$ cat config.mk
export PLATFORM = ihp-sg13g2
export DESIGN_NAME = fifo_rd_stream
export DESIGN_NICKNAME = d
export VERILOG_FILES = /design/src/rtl/fifo_pkg.sv /design/src/rtl/fifo_skid_buf.sv /design/src/rtl/fifo_rd_stream.sv
export SDC_FILE = /design/constraint.sdc
export NUM_CORES = 1
export LEC_CHECK = 0
export ABC_AREA = 1
export BUFFER_PORTS_ARGS = -buffer_cell sg13g2_buf_2
export CAP_MARGIN = 20
export CORE_MARGIN = 35
export CORE_UTILIZATION = 58
export CTS_BUF_LIST = sg13g2_buf_8
export CTS_CLUSTER_SIZE = 4
export DETAILED_ROUTE_END_ITERATION = 10
export PLACE_DENSITY = 0.84
export SYNTH_ARGS = -nofsm -noshare
export SYNTH_HDL_FRONTEND = slang
export SYNTH_HIERARCHICAL = 1
export SYNTH_SLANG_ARGS = --single-unit
$ cat constraint.sdc
create_clock -name clk -period 2.2 [get_ports clk]
set_input_delay 0.44 -clock clk [delete_from_list [all_inputs] [get_ports clk]]
set_output_delay 0.44 -clock clk [all_outputs]
set_load 0.01 [all_outputs]
$ cat src/rtl/fifo_pkg.sv
// ---------------------------------------------------------------------------
// fifo_pkg
// Shared definitions for the synchronous FIFO and its stream-side readers.
//   FIFO_WIDTH     - default data width of the FIFO word
//   rd_state_t     - read-side controller states
//   stream_word_t  - one stream beat: data plus end-of-frame marker
//   ptr_inc        - modulo-3 pointer increment for the 3-entry skid buffer
// ---------------------------------------------------------------------------
package fifo_pkg;

    localparam int FIFO_WIDTH = 16;

    typedef enum logic [1:0] {
        IDLE,
        RUN,
        FLUSH
    } rd_state_t;

    typedef struct packed {
        logic                  last;
        logic [FIFO_WIDTH-1:0] data;
    } stream_word_t;

    // Pointers of the 3-deep buffer walk 0 -> 1 -> 2 -> 0.
    function automatic logic [1:0] ptr_inc(input logic [1:0] p);
        return (p == 2'd2) ? 2'd0 : p + 2'd1;
    endfunction

endpackage

$ cat src/rtl/fifo_skid_buf.sv
// ---------------------------------------------------------------------------
// fifo_skid_buf
// Three-entry first-in first-out holding buffer that decouples the FIFO read
// latency from stream backpressure.
// Ports:
//   clk, rst_n   - clock, asynchronous active-low reset
//   push         - write push_word at the tail this cycle
//   push_word    - word to store
//   pop          - remove the head word this cycle (ignored when empty)
//   head         - current head word, forced to zero while empty
//   occ          - number of stored words, 0..3
// ---------------------------------------------------------------------------
module fifo_skid_buf
    import fifo_pkg::*;
#(
    parameter int W = 17
) (
    input  logic         clk,
    input  logic         rst_n,
    input  logic         push,
    input  logic [W-1:0] push_word,
    input  logic         pop,
    output logic [W-1:0] head,
    output logic [1:0]   occ
);

    logic [W-1:0] mem [3];
    logic [1:0]   rd_ptr_reg;
    logic [1:0]   wr_ptr_reg;
    logic [1:0]   occ_reg;
    logic [1:0]   occ_next;
    logic         do_pop;
    logic         do_push;

    assign do_pop  = pop && (occ_reg != 2'd0);
    // A push into a full buffer is only legal when a pop frees a slot the
    // same cycle; the issue logic upstream never lets it happen otherwise.
    assign do_push = push && ((occ_reg != 2'd3) || do_pop);

    always_comb begin
        occ_next = occ_reg;
        unique case ({do_push, do_pop})
            2'b10:   occ_next = occ_reg + 2'd1;
            2'b01:   occ_next = occ_reg - 2'd1;
            default: occ_next = occ_reg;
        endcase
    end

    always_ff @(posedge clk or negedge rst_n) begin
        if (!rst_n) begin
            rd_ptr_reg <= 2'd0;
            wr_ptr_reg <= 2'd0;
            occ_reg    <= 2'd0;
        end else begin
            occ_reg <= occ_next;
            if (do_push) begin
                wr_ptr_reg <= ptr_inc(wr_ptr_reg);
            end
            if (do_pop) begin
                rd_ptr_reg <= ptr_inc(rd_ptr_reg);
            end
        end
    end

    // Storage needs no reset: contents are only visible through head, which
    // is masked while the buffer is empty.
    for (genvar gi = 0; gi < 3; gi++) begin : g_entry
        always_ff @(posedge clk) begin
            if (do_push && (wr_ptr_reg == 2'(gi))) begin
                mem[gi] <= push_word;
            end
        end
    end

    assign head = (occ_reg != 2'd0) ? mem[rd_ptr_reg] : '0;
    assign occ  = occ_reg;

endmodule

$ cat src/rtl/fifo_rd_stream.sv
// ---------------------------------------------------------------------------
// fifo_rd_stream
// Reads words from the synchronous FIFO and presents them as a valid/ready
// stream framed into bursts of BURST_LEN words (m_last on the final word).
// Ports:
//   clk, rst_n      - clock, asynchronous active-low reset
//   enable          - level, permits new FIFO reads
//   fifo_empty      - FIFO empty flag
//   fifo_underflow  - FIFO underflow flag (latched into underflow_err)
//   fifo_data_out   - FIFO read data, valid the cycle after an accepted read
//   fifo_rd_en      - FIFO read request
//   m_data/m_valid/m_last/m_ready - output stream
//   word_cnt        - index of the next word to read within the frame
//   frame_cnt       - count of frames whose last beat was handshaken
//   underflow_err   - sticky underflow indicator
//   busy            - buffered or in-flight data exists
// ---------------------------------------------------------------------------
module fifo_rd_stream
    import fifo_pkg::*;
#(
    parameter  int FIFO_WIDTH = fifo_pkg::FIFO_WIDTH,
    parameter  int BURST_LEN  = 8,
    localparam int CNT_W      = (BURST_LEN > 1) ? $clog2(BURST_LEN) : 1
) (
    input  logic                  clk,
    input  logic                  rst_n,
    input  logic                  enable,
    input  logic                  fifo_empty,
    input  logic                  fifo_underflow,
    input  logic [FIFO_WIDTH-1:0] fifo_data_out,
    output logic                  fifo_rd_en,
    output logic [FIFO_WIDTH-1:0] m_data,
    output logic                  m_valid,
    output logic                  m_last,
    input  logic                  m_ready,
    output logic [CNT_W-1:0]      word_cnt,
    output logic [15:0]           frame_cnt,
    output logic                  underflow_err,
    output logic                  busy
);

    rd_state_t              state_reg;
    rd_state_t              state_next;
    logic                   inflight_reg;
    logic                   inflight_last_reg;
    logic [CNT_W-1:0]       word_cnt_reg;
    logic [15:0]            frame_cnt_reg;
    logic                   underflow_err_reg;

    logic [1:0]             occ;
    logic [FIFO_WIDTH:0]    head;
    logic [2:0]             pending;
    logic                   tag_last;
    logic                   pop;

    fifo_skid_buf #(
        .W (FIFO_WIDTH + 1)
    ) u_skid (
        .clk       (clk),
        .rst_n     (rst_n),
        .push      (inflight_reg),
        .push_word ({inflight_last_reg, fifo_data_out}),
        .pop       (pop),
        .head      (head),
        .occ       (occ)
    );

    assign m_valid = (occ != 2'd0);
    assign m_last  = head[FIFO_WIDTH];
    assign m_data  = head[FIFO_WIDTH-1:0];
    assign pop     = m_valid && m_ready;
    assign busy    = (occ != 2'd0) || inflight_reg;

    // Count in-flight reads against buffer space so every read that returns
    // has a slot; m_ready deliberately plays no part here.
    assign pending    = {1'b0, occ} + {2'b00, inflight_reg};
    assign tag_last   = (word_cnt_reg == CNT_W'(BURST_LEN - 1));
    assign fifo_rd_en = enable && !fifo_empty && (pending < 3'd3) && (state_reg == RUN);

    always_comb begin
        state_next = state_reg;
        unique case (state_reg)
            IDLE:    if (enable) state_next = RUN;
            RUN:     if (!enable) state_next = busy ? FLUSH : IDLE;
            FLUSH: begin
                if (enable)     state_next = RUN;
                else if (!busy) state_next = IDLE;
            end
            default: state_next = IDLE;
        endcase
    end

    always_ff @(posedge clk or negedge rst_n) begin
        if (!rst_n) begin
            state_reg         <= IDLE;
            inflight_reg      <= 1'b0;
            inflight_last_reg <= 1'b0;
            word_cnt_reg      <= '0;
            frame_cnt_reg     <= 16'd0;
            underflow_err_reg <= 1'b0;
        end else begin
            state_reg         <= state_next;
            inflight_reg      <= fifo_rd_en;
            // The last tag travels with the read so it lines up with the
            // data word returned one cycle later.
            inflight_last_reg <= fifo_rd_en && tag_last;
            if (fifo_rd_en) begin
                word_cnt_reg <= tag_last ? '0 : word_cnt_reg + 1'b1;
            end
            if (pop && m_last) begin
                frame_cnt_reg <= frame_cnt_reg + 16'd1;
            end
            if (fifo_underflow) begin
                underflow_err_reg <= 1'b1;
            end
        end
    end

    assign word_cnt      = word_cnt_reg;
    assign frame_cnt     = frame_cnt_reg;
    assign underflow_err = underflow_err_reg;

endmodule

==> flow_summary.toml, run 1 <==
[status]
outcome = "finished, violations left"
violations = "fanout limit"

[timing]
min_period_ps = 1760
finalWorstSetupSlack_ps = 439
setup_violations = 0
tightest_slew_ps = 264
rsz0062_at_grt = "no"
skew_ps = 3.91
drv_fanout = 1
fin_crit_sh_pct = 80.0
holdWs_ps = 287
final.setup.tns_ps = 0
drv_slew = 0
final_hold_viol_count = 0
maxSlewHeadroom_pct = 89.5
fmax_ghz = 0.568

[power_and_ir_drop]
powerDensity_nw_per_um2 = 600
ir_worst_vdd_v = 0.0118
power_leakage_nw = 220
finalPower_mw = 4.78

[clocking]
cts_sinks = 81
clk_path_buf_depth = 2
cts_tree = "built"
cts_root_buf = "buf_8"
cts_setup_buffers = 0
ctsHoldBuffers = 0
cts-buffers-inserted = 17
ctsResizeCount = 0
clk_latency_ps = 230
clk_pin_slew_ps = 30
htree_levels = 4

[floorplan]
rows = 27
well_tap_count = 0
io_pins = 62
initial_core_util_pct = 60.5
coreArea_um2 = 10800
die_width_um = 176
fp.dieH_um = 176
die-area_um2 = 31000

[drt]
wl_per_cell_um = 24.1
routed_wl_um = 12800
drc = 0
firstDrtPassIters = 4
viasPerCell = 5.48
detail_route.iter0.violations = 183
ant_nets = 0
vias = 2904

[final_layout]
largest_register_ffs = 51
seq_area_um2 = 3970
final_area_um2 = 7950
num_antenna_cells = 0
syn_to_final_growth_pct = 21.9
drive_gt1_share_pct = 18.1
instances_no_fill = 530
multi_input_area_um2 = 2170
utilization_pct = 73.8
nFillCells = 494
fin_nets = 539
layout_common_cells = "nand2_1 (81), dfrbpq_1 (81), buf_2 (62)"

[critical_path]
start_kind = "register"
cp.arrival_ps = 1870
crit_path_end_kind = "register"
required_ps = 2310
r2r_start = "u_skid/rd_ptr_reg[1]"
crit_fanout = 5
critPathKind = "register to register"
critPathLaunch = "u_skid/rd_ptr_reg[1]"

[placed_design]
port_buffers = 61
post-place-ws_ps = 427
place_area_um2 = 7470
dp.cells = 498
finalWeightedCongestion = 0.506
post-dp-hpwl_um = 10100

[yosys]
yosys.area.top_type = "dfrbpq_1"
synth_top_area_share_pct = 60.8
ys_types = 25
syn_area_um2 = 6520
yosysWarnings = 5
ys_seq_area_share_pct = 60.8
synthCells = 374
syn_avg_cell_area_um2 = 17.4
synth-seq-cells = 81
synth_area_leaders = "dfrbpq_1 (61%), nand2_1 (9.0%), o21ai_1 (7.9%), inv_1 (3.3%), a21oi_1 (3.1%)"

[grt]
grt_first_pass_wirelength_um = 19900
grt_busiest_layer = "Metal2"
grt_pass1_vias = 2931
antenna_found_initial = 0
grt_usage_pct = 5.67
use_metal3_pct = 7.92
gr-total-overflow = 0
grt_max_degree = 17
gr-usage-metal2_pct = 15.6
grtUsagemetal4_pct = 0

[hold_path]
min_path_type = "register to register"
hp-start = "frame_cnt[15]"

[job]
maxCapViolations = 0
[cell type report]
cell class                      instances  share of cell area (%)
Inverter                               40                    2.81
Clock buffer                           17                    5.04
Tie cell                               51                    4.65
Clock inverter                         15                    1.03
Multi-Input combinational cell        239                    27.2
Timing Repair Buffer                   87                    9.35
Sequential cell                        81                    49.9
[cell usage after synthesis]
library cell	count
inv_1	39
a21oi_1	22
nor3_1	3
nor3_2	4
o21ai_1	57
xnor2_1	9
nor2b_2	2
nor2_1	13
a22oi_1	17
nor2b_1	2
buf_1	4
nand2_2	5
nand2_1	81
dfrbpq_1	81
inv_4	1
or2_1	1
nor2_2	5
nand2b_1	1
tiehi	1
buf_4	9
nand3b_1	1
xor2_1	5
nand3_1	7
and2_1	2
nand4_1	2
[worst paths after layout]
path                                      end  slack [ps]  depth (start not counted)
worst max-delay path            frame_cnt[14]         440                         12
worst min-delay path            frame_cnt[15]         290                          1
worst max register to register  frame_cnt[14]         440                         12
worst min register to register  frame_cnt[15]         290                          1
max in group asynchronous       u_skid/occ[1]        1270                          3
min in group asynchronous       frame_cnt[12]         370                          1
[layer usage]
metal   up-vias  wire (um)
Metal3       54       4980
Metal5        -          0
Metal4        0        401
Metal2     1302       7390
Metal1     1548          -
[power by group]
part           internal [mW]  total (mW)  switching (mW)
Clock                  0.582       0.972           0.390
Sequential              2.67        2.87           0.196
Combinational          0.370       0.937           0.567
Total                   3.62        4.78            1.15
[cell families (layout without fill, tap and decap cells)]
| logic type | Yosys count | in the layout | synth area share, % |
|---|---|---|---|
| AOI/OAI and AO/OA | 96 | 96 | 13.8 |
| buffers and inverters | 53 | 159 | 5.87 |
| xor gates and xnor gates | 14 | 14 | 3.11 |
| DFF | 81 | 81 | 60.8 |
| and+or+nand+nor | 129 | 129 | 16.3 |
| other | 1 | 51 | 0.111 |
[critical path, stage by stage, from the launching register on]
cell and delay, ps:
dfrbpq_1 220, inv_1 90, nor2_2 120, nand2_1 70
a21oi_1 150, nand2_2 140, nor2_1 120, nand3_1 180
nor3_2 130, nand3_1 120, nor3_2 150, nand3_1 110
nand2_1 50
Power figures use the tool's default switching activity.
==> run 2: changes to the inputs <==
Settings changed: ABC_AREA 1 to 0, CORE_UTILIZATION 58 to 57, PLACE_DENSITY 0.84 to 0.83.
Clock period 2.2 ns to 1.7 ns, I/O delays scaled along.
==> run 2 against run 1 <==
  * The run still ends with fanout limit unresolved
  * Die area increased by 2.8%
  * Setup slack got worse by 320 ps
  * Synthesized cell count decreased by 24%
  * Power increased by 36%
  * Clock-buffer cell count unchanged
  * Flip-flop and latch count unchanged
  * Utilization decreased by 0.92 points
  * Critical path type is now register to output port
  * Largest power group unchanged
==> flow_summary.toml, run 2 <==
[status]
violations = "fanout limit"
outcome = "finished, violations left"

[grt]
grt_max_degree = 17
grt_first_pass_wirelength_um = 18300
grt_pass1_vias = 2627
antenna_found_initial = 0
grt_usage_pct = 5.25
gr-total-overflow = 0

[job]
maxCapViolations = 0

[floorplan]
initial_core_util_pct = 60.9
die-area_um2 = 31900
coreArea_um2 = 11000
rows = 27
die_width_um = 178
io_pins = 62
well_tap_count = 0
fp.dieH_um = 178

[clocking]
ctsResizeCount = 0
cts_setup_buffers = 0
cts_tree = "built"
cts-buffers-inserted = 17
clk_path_buf_depth = 2
cts_sinks = 81
clk_pin_slew_ps = 30
ctsHoldBuffers = 0
clk_latency_ps = 230
htree_levels = 4
cts_root_buf = "buf_8"

[critical_path]
cp.arrival_ps = 1240
ff2ff_path_depth = 8
cpPeakStageDelay_ps = 220
required_ps = 1360
crit_fanout = 8
critPathKind = "register to output port"
crit_path_end_kind = "output port"
slowest_stage = "buf_1"
path_cells = "nor2b_2 -> buf_1 -> buf_1 -> a22oi_1 -> nor2_1 -> buf_2"
r2r_start = "u_skid/rd_ptr_reg[0]"
start_kind = "register"
path_common_cell = "buf_1"
timing.rr.end = "frame_cnt[14]"
rrSetupSlack_ps = 210

[yosys]
syn_area_um2 = 6710
ys_types = 29
ys_seq_area_share_pct = 59.2
synthFlopType = "dfrbpq_1"
synth_area_leaders = "dfrbpq_1 (59%), mux2_1 (19%), xnor2_1 (3.5%), a22oi_1 (2.7%), nor2_1 (2.5%)"
synth_top_area_share_pct = 59.2
synth-seq-cells = 81
yosys-top-cells-count = "dfrbpq_1 (81), mux2_1 (69), nor2_1 (23)"
yosys.area.top_type = "dfrbpq_1"
synthCells = 284
syn_avg_cell_area_um2 = 23.6
synth.most_common_cell = "dfrbpq_1"
yosysWarnings = 5

[placed_design]
post-place-ws_ps = 117
finalWeightedCongestion = 0.521
port_buffers = 61
post-dp-hpwl_um = 9490

[power_and_ir_drop]
power_frac_comb_pct = 23.2
power_leakage_nw = 241
sw_frac_of_total_pct = 22.0
powerDensity_nw_per_um2 = 808
ir_worst_vdd_v = 0.00780
pwr-share-seq_pct = 57.5
internal_power_mw = 5.06
pwr-share-clk_pct = 19.3
finalPower_mw = 6.49
p_switching_mw = 1.43

[drt]
ant_nets = 0
detail_route.iter0.violations = 129
routed_wl_um = 12000
vias = 2373
firstDrtPassIters = 4
wl_per_cell_um = 27.3
drc = 0
viasPerCell = 5.38

[final_layout]
num_antenna_cells = 0
largest_register_ffs = 51
final_common_cell = "dfrbpq_1"
syn_to_final_growth_pct = 19.8
fin_nets = 450
layout_common_cells = "dfrbpq_1 (81), mux2_1 (69), buf_2 (64)"
drive_gt1_share_pct = 19.3

[timing]
drv_slew = 0
holdWs_ps = 273
finalWorstSetupSlack_ps = 119
min_period_ps = 1580
rsz0062_at_grt = "no"
tightest_slew_ps = 371
setup_violations = 0
fin_crit_sh_pct = 93.0
skew_ps = 4.47
final_hold_viol_count = 0
final.setup.tns_ps = 0
drv_fanout = 1
maxSlewHeadroom_pct = 85.2
fmax_ghz = 0.632

[hold_path]
min_path_type = "input port to register"
min_path_cells = 3
hp-start = "enable"
hold_path_end = "state_reg[0]"
## run 2: area by class of cell
class                   count  area (um2)
clock buffers              17         401
clock inverters            15        81.6
fillers                   464        2990
inverters                  10        54.4
multi-input cells         180        2410
flip-flops and latches     81        3970
tie cells                  51         370
repair buffers             87         748
## run 2: worst max-delay path by stage
stage          slack [ps]               end                  from  cells past startpoint
3_3_place_gp          200  u_skid/mem[0][4]               m_ready                      7
3_5_place_dp          120  u_skid/mem[0][3]               m_ready                      7
2_1_floorplan         210     frame_cnt[11]  u_skid/rd_ptr_reg[0]                      9
5_1_grt                 4         m_data[7]  u_skid/rd_ptr_reg[1]                      6
6_report              120         m_data[7]  u_skid/rd_ptr_reg[1]                      6
4_1_cts               100         m_data[7]  u_skid/rd_ptr_reg[1]                      6
## run 2: power groups by stage
stage	clock (mW)	sequential, mW	combinational, mW
6_report	1.25	3.73	1.51
2_1_floorplan	0	3.69	1.02
3_3_place_gp	0	3.74	1.47
5_1_grt	1.35	3.78	1.67
3_5_place_dp	0	3.76	1.52
4_1_cts	1.27	3.74	1.54
## run 2: critical path: cells and delay by family, from the launching register on
| family | cells | cell delay [ps] |
|---|---|---|
| buffers and inverters | 3 | 470 |
| and+or+nand+nor | 2 | 210 |
| DFF | 1 | 210 |
| AOI/OAI and AO/OA | 1 | 130 |
## run 2: stage by stage
step           area, um2  util (%)  std cells
2_1_floorplan       7070         -        334
3_3_place_gp        7550      68.5        409
3_5_place_dp        7550      68.5        409
4_1_cts             8030      72.9        441
5_1_grt             8030      72.9        441
6_report            8030      72.9        441
## run 2: cells by family after synthesis
group	after synthesis	synth area share [%]
other	1	0.108
muxes	69	18.7
DFF	81	59.2
and+or+nand+nor	62	8.44
AOI/OAI and AO/OA	28	4.29
buffers and inverters	22	4.79
xor gates and xnor gates	21	4.54
## run 2: routing by layer
layer / global-route usage [%] / wire [um] / vias to the layer above
Metal2: 13.2 / 6720 / 1036
Metal4: 0 / 151 / 0
Metal3: 8.30 / 5150 / 28
Metal1: - / - / 1309
Metal5: 0 / 0 / -
==> run 3: changes to the inputs <==
Settings changed: CORE_UTILIZATION 57 to 52, PLACE_DENSITY 0.83 to 0.79.
Clock period 1.7 ns to 1.4 ns, I/O delays scaled along.
==> run 3 against run 2 <==
  * Critical path depth grew 3
  * Global-route usage shrank 0.41 points
  * Flip-flop and latch count is the same
  * Clock power grew 23%
  * First-iteration DRC count shrank 29%
  * The flow still finishes with violations (fanout limit)
  * Wire length is essentially flat
  * Non-clock buffer count grew 13
  * Final cell count grew 2.9%
  * Highest routed layer unchanged
==> flow_summary.toml, run 3 (same netlist as run 2, synthesis figures left out) <==
[grt]
grt_first_pass_wirelength_um = 18000
gr-total-overflow = 0
antenna_found_initial = 0
grt_max_degree = 17
grt_pass1_vias = 2618
grt_usage_pct = 4.84

[placed_design]
port_buffers = 61
place_area_um2 = 7630
finalWeightedCongestion = 0.502
post-place-ws_ps = 38.9
post-dp-hpwl_um = 9360

[power_and_ir_drop]
powerDensity_nw_per_um2 = 971
power_leakage_nw = 316
sw_frac_of_total_pct = 22.0
pwr-share-seq_pct = 56.3
power_frac_comb_pct = 24.5
internal_power_mw = 6.26
ir_worst_vdd_v = 0.00949
finalPower_mw = 8.02
p_switching_mw = 1.77
pwr-share-clk_pct = 19.2

[floorplan]
fp.dieH_um = 184
coreArea_um2 = 12400
initial_core_util_pct = 54.0
rows = 29
well_tap_count = 0
die-area_um2 = 33700
io_pins = 62
die_width_um = 184

[clocking]
clk_path_buf_depth = 2
clk_pin_slew_ps = 30
ctsHoldBuffers = 0
htree_levels = 4
cts_root_buf = "buf_8"
cts_sinks = 81
clk_latency_ps = 230
cts_tree = "built"
cts-buffers-inserted = 17

[drt]
vias = 2469
route.metal3.wl_um = 5220
firstDrtPassIters = 4
detail_route.iter0.violations = 92
drt-metal2-wl_um = 6680
viasPerCell = 5.44
routed_wl_um = 12000
drc = 0
ant_nets = 0
wl_metal4_um = 129
wl_per_cell_um = 26.5
highest_layer = "Metal4"

[final_layout]
layout_common_cells = "dfrbpq_1 (80), buf_2 (69), mux2_1 (69)"
final_common_cell = "dfrbpq_1"
syn_to_final_growth_pct = 23.1
fin_nets = 463
num_antenna_cells = 0
final_area_um2 = 8260
largest_register_ffs = 51
drive_gt1_share_pct = 22.7

[job]
maxCapViolations = 0

[critical_path]
start_kind = "register"
crit_path_end_kind = "register"
cp.arrival_ps = 1440
required_ps = 1510
crit_fanout = 8
critPathKind = "register to register"

[timing]
min_period_ps = 1330
final_hold_viol_count = 0
rsz0062_at_grt = "yes"
drv_fanout = 1
finalWorstSetupSlack_ps = 69.6
drv_slew = 0
fmax_ghz = 0.752
tightest_slew_ps = 223
skew_ps = 2.29
fin_crit_sh_pct = 95.0
setup_violations = 0
maxSlewHeadroom_pct = 91.1

[status]
outcome = "finished, violations left"
violations = "fanout limit"

[hold_path]
min_path_type = "input port to register"
-- run 3: cell count changes in the layout (fill, tap and decap cells not counted), sizes merged --
cell	change
buf	+13
-- run 3: metal layers --
| metal | vias up | GRT usage (%) |
|---|---|---|
| Metal2 | 1099 | 11.9 |
| Metal5 | - | 0 |
| Metal3 | 32 | 7.88 |
| Metal1 | 1338 | - |
| Metal4 | 0 | 0 |
-- run 3: final cells by class --
class,count,area [um2]
clock buffer,17,401
clock inverter,15,81.6
fill,571,4160
inverter,10,54.4
multi-input combinational,180,2420
sequential,81,3970
tie,51,370
timing repair buffer,100,962
-- run 3: path summary, 6_finish.rpt --
path,startpoint,to,slack [ps],cells after the start
worst min-delay path,enable,state_reg[0],220,3
min in group asynchronous,rst_n,frame_cnt[6],250,1
max in group asynchronous,rst_n,u_skid/wr_ptr_reg[1],860,2
worst max register to register,u_skid/rd_ptr_reg[0],frame_cnt[9],70,9
worst max-delay path,u_skid/rd_ptr_reg[0],frame_cnt[9],70,9
worst min register to register,frame_cnt[15],frame_cnt[15],280,1
-- run 3: what timing repair did --
action                                  CTS  global route
pin swaps                                 0             2
gates resized for setup                  10            14
endpoints found under the setup margin   13            24
setup buffers                             0             4
gates cloned                              0             0
-- run 3: through the flow --
step | instances | TNS [ps] | hold WS (ps) | util (%)
detailed placement | 418 | 0 | 272 | 61.5
global route | 454 | -66.9 | 202 | 66.5
CTS | 450 | 0 | 209 | 65.6
finish | 454 | 0 | 219 | 66.5
global placement | 418 | 0 | 274 | 61.5
floorplan | 334 | 0 | 272 | -
-- run 3: critical path: stages (launching register included) --
cell      delay (ps)
dfrbpq_2         210
mux2_1           150
a22oi_1           80
nor2_2            80
nand3_1          120
nor4_2           120
buf_4            150
buf_8             80
nand3_1          110
xnor2_1          120
-- run 3: power groups by stage --
| stage | registers (mW) | clock network [mW] | logic [mW] |
|---|---|---|---|
| finish | 4.52 | 1.54 | 1.96 |
| CTS | 4.52 | 1.57 | 1.93 |
| floorplan | 4.48 | 0 | 1.25 |
| global placement | 4.52 | 0 | 1.83 |
| detailed placement | 4.55 | 0 | 1.87 |
| global route | 4.58 | 1.66 | 2.15 |
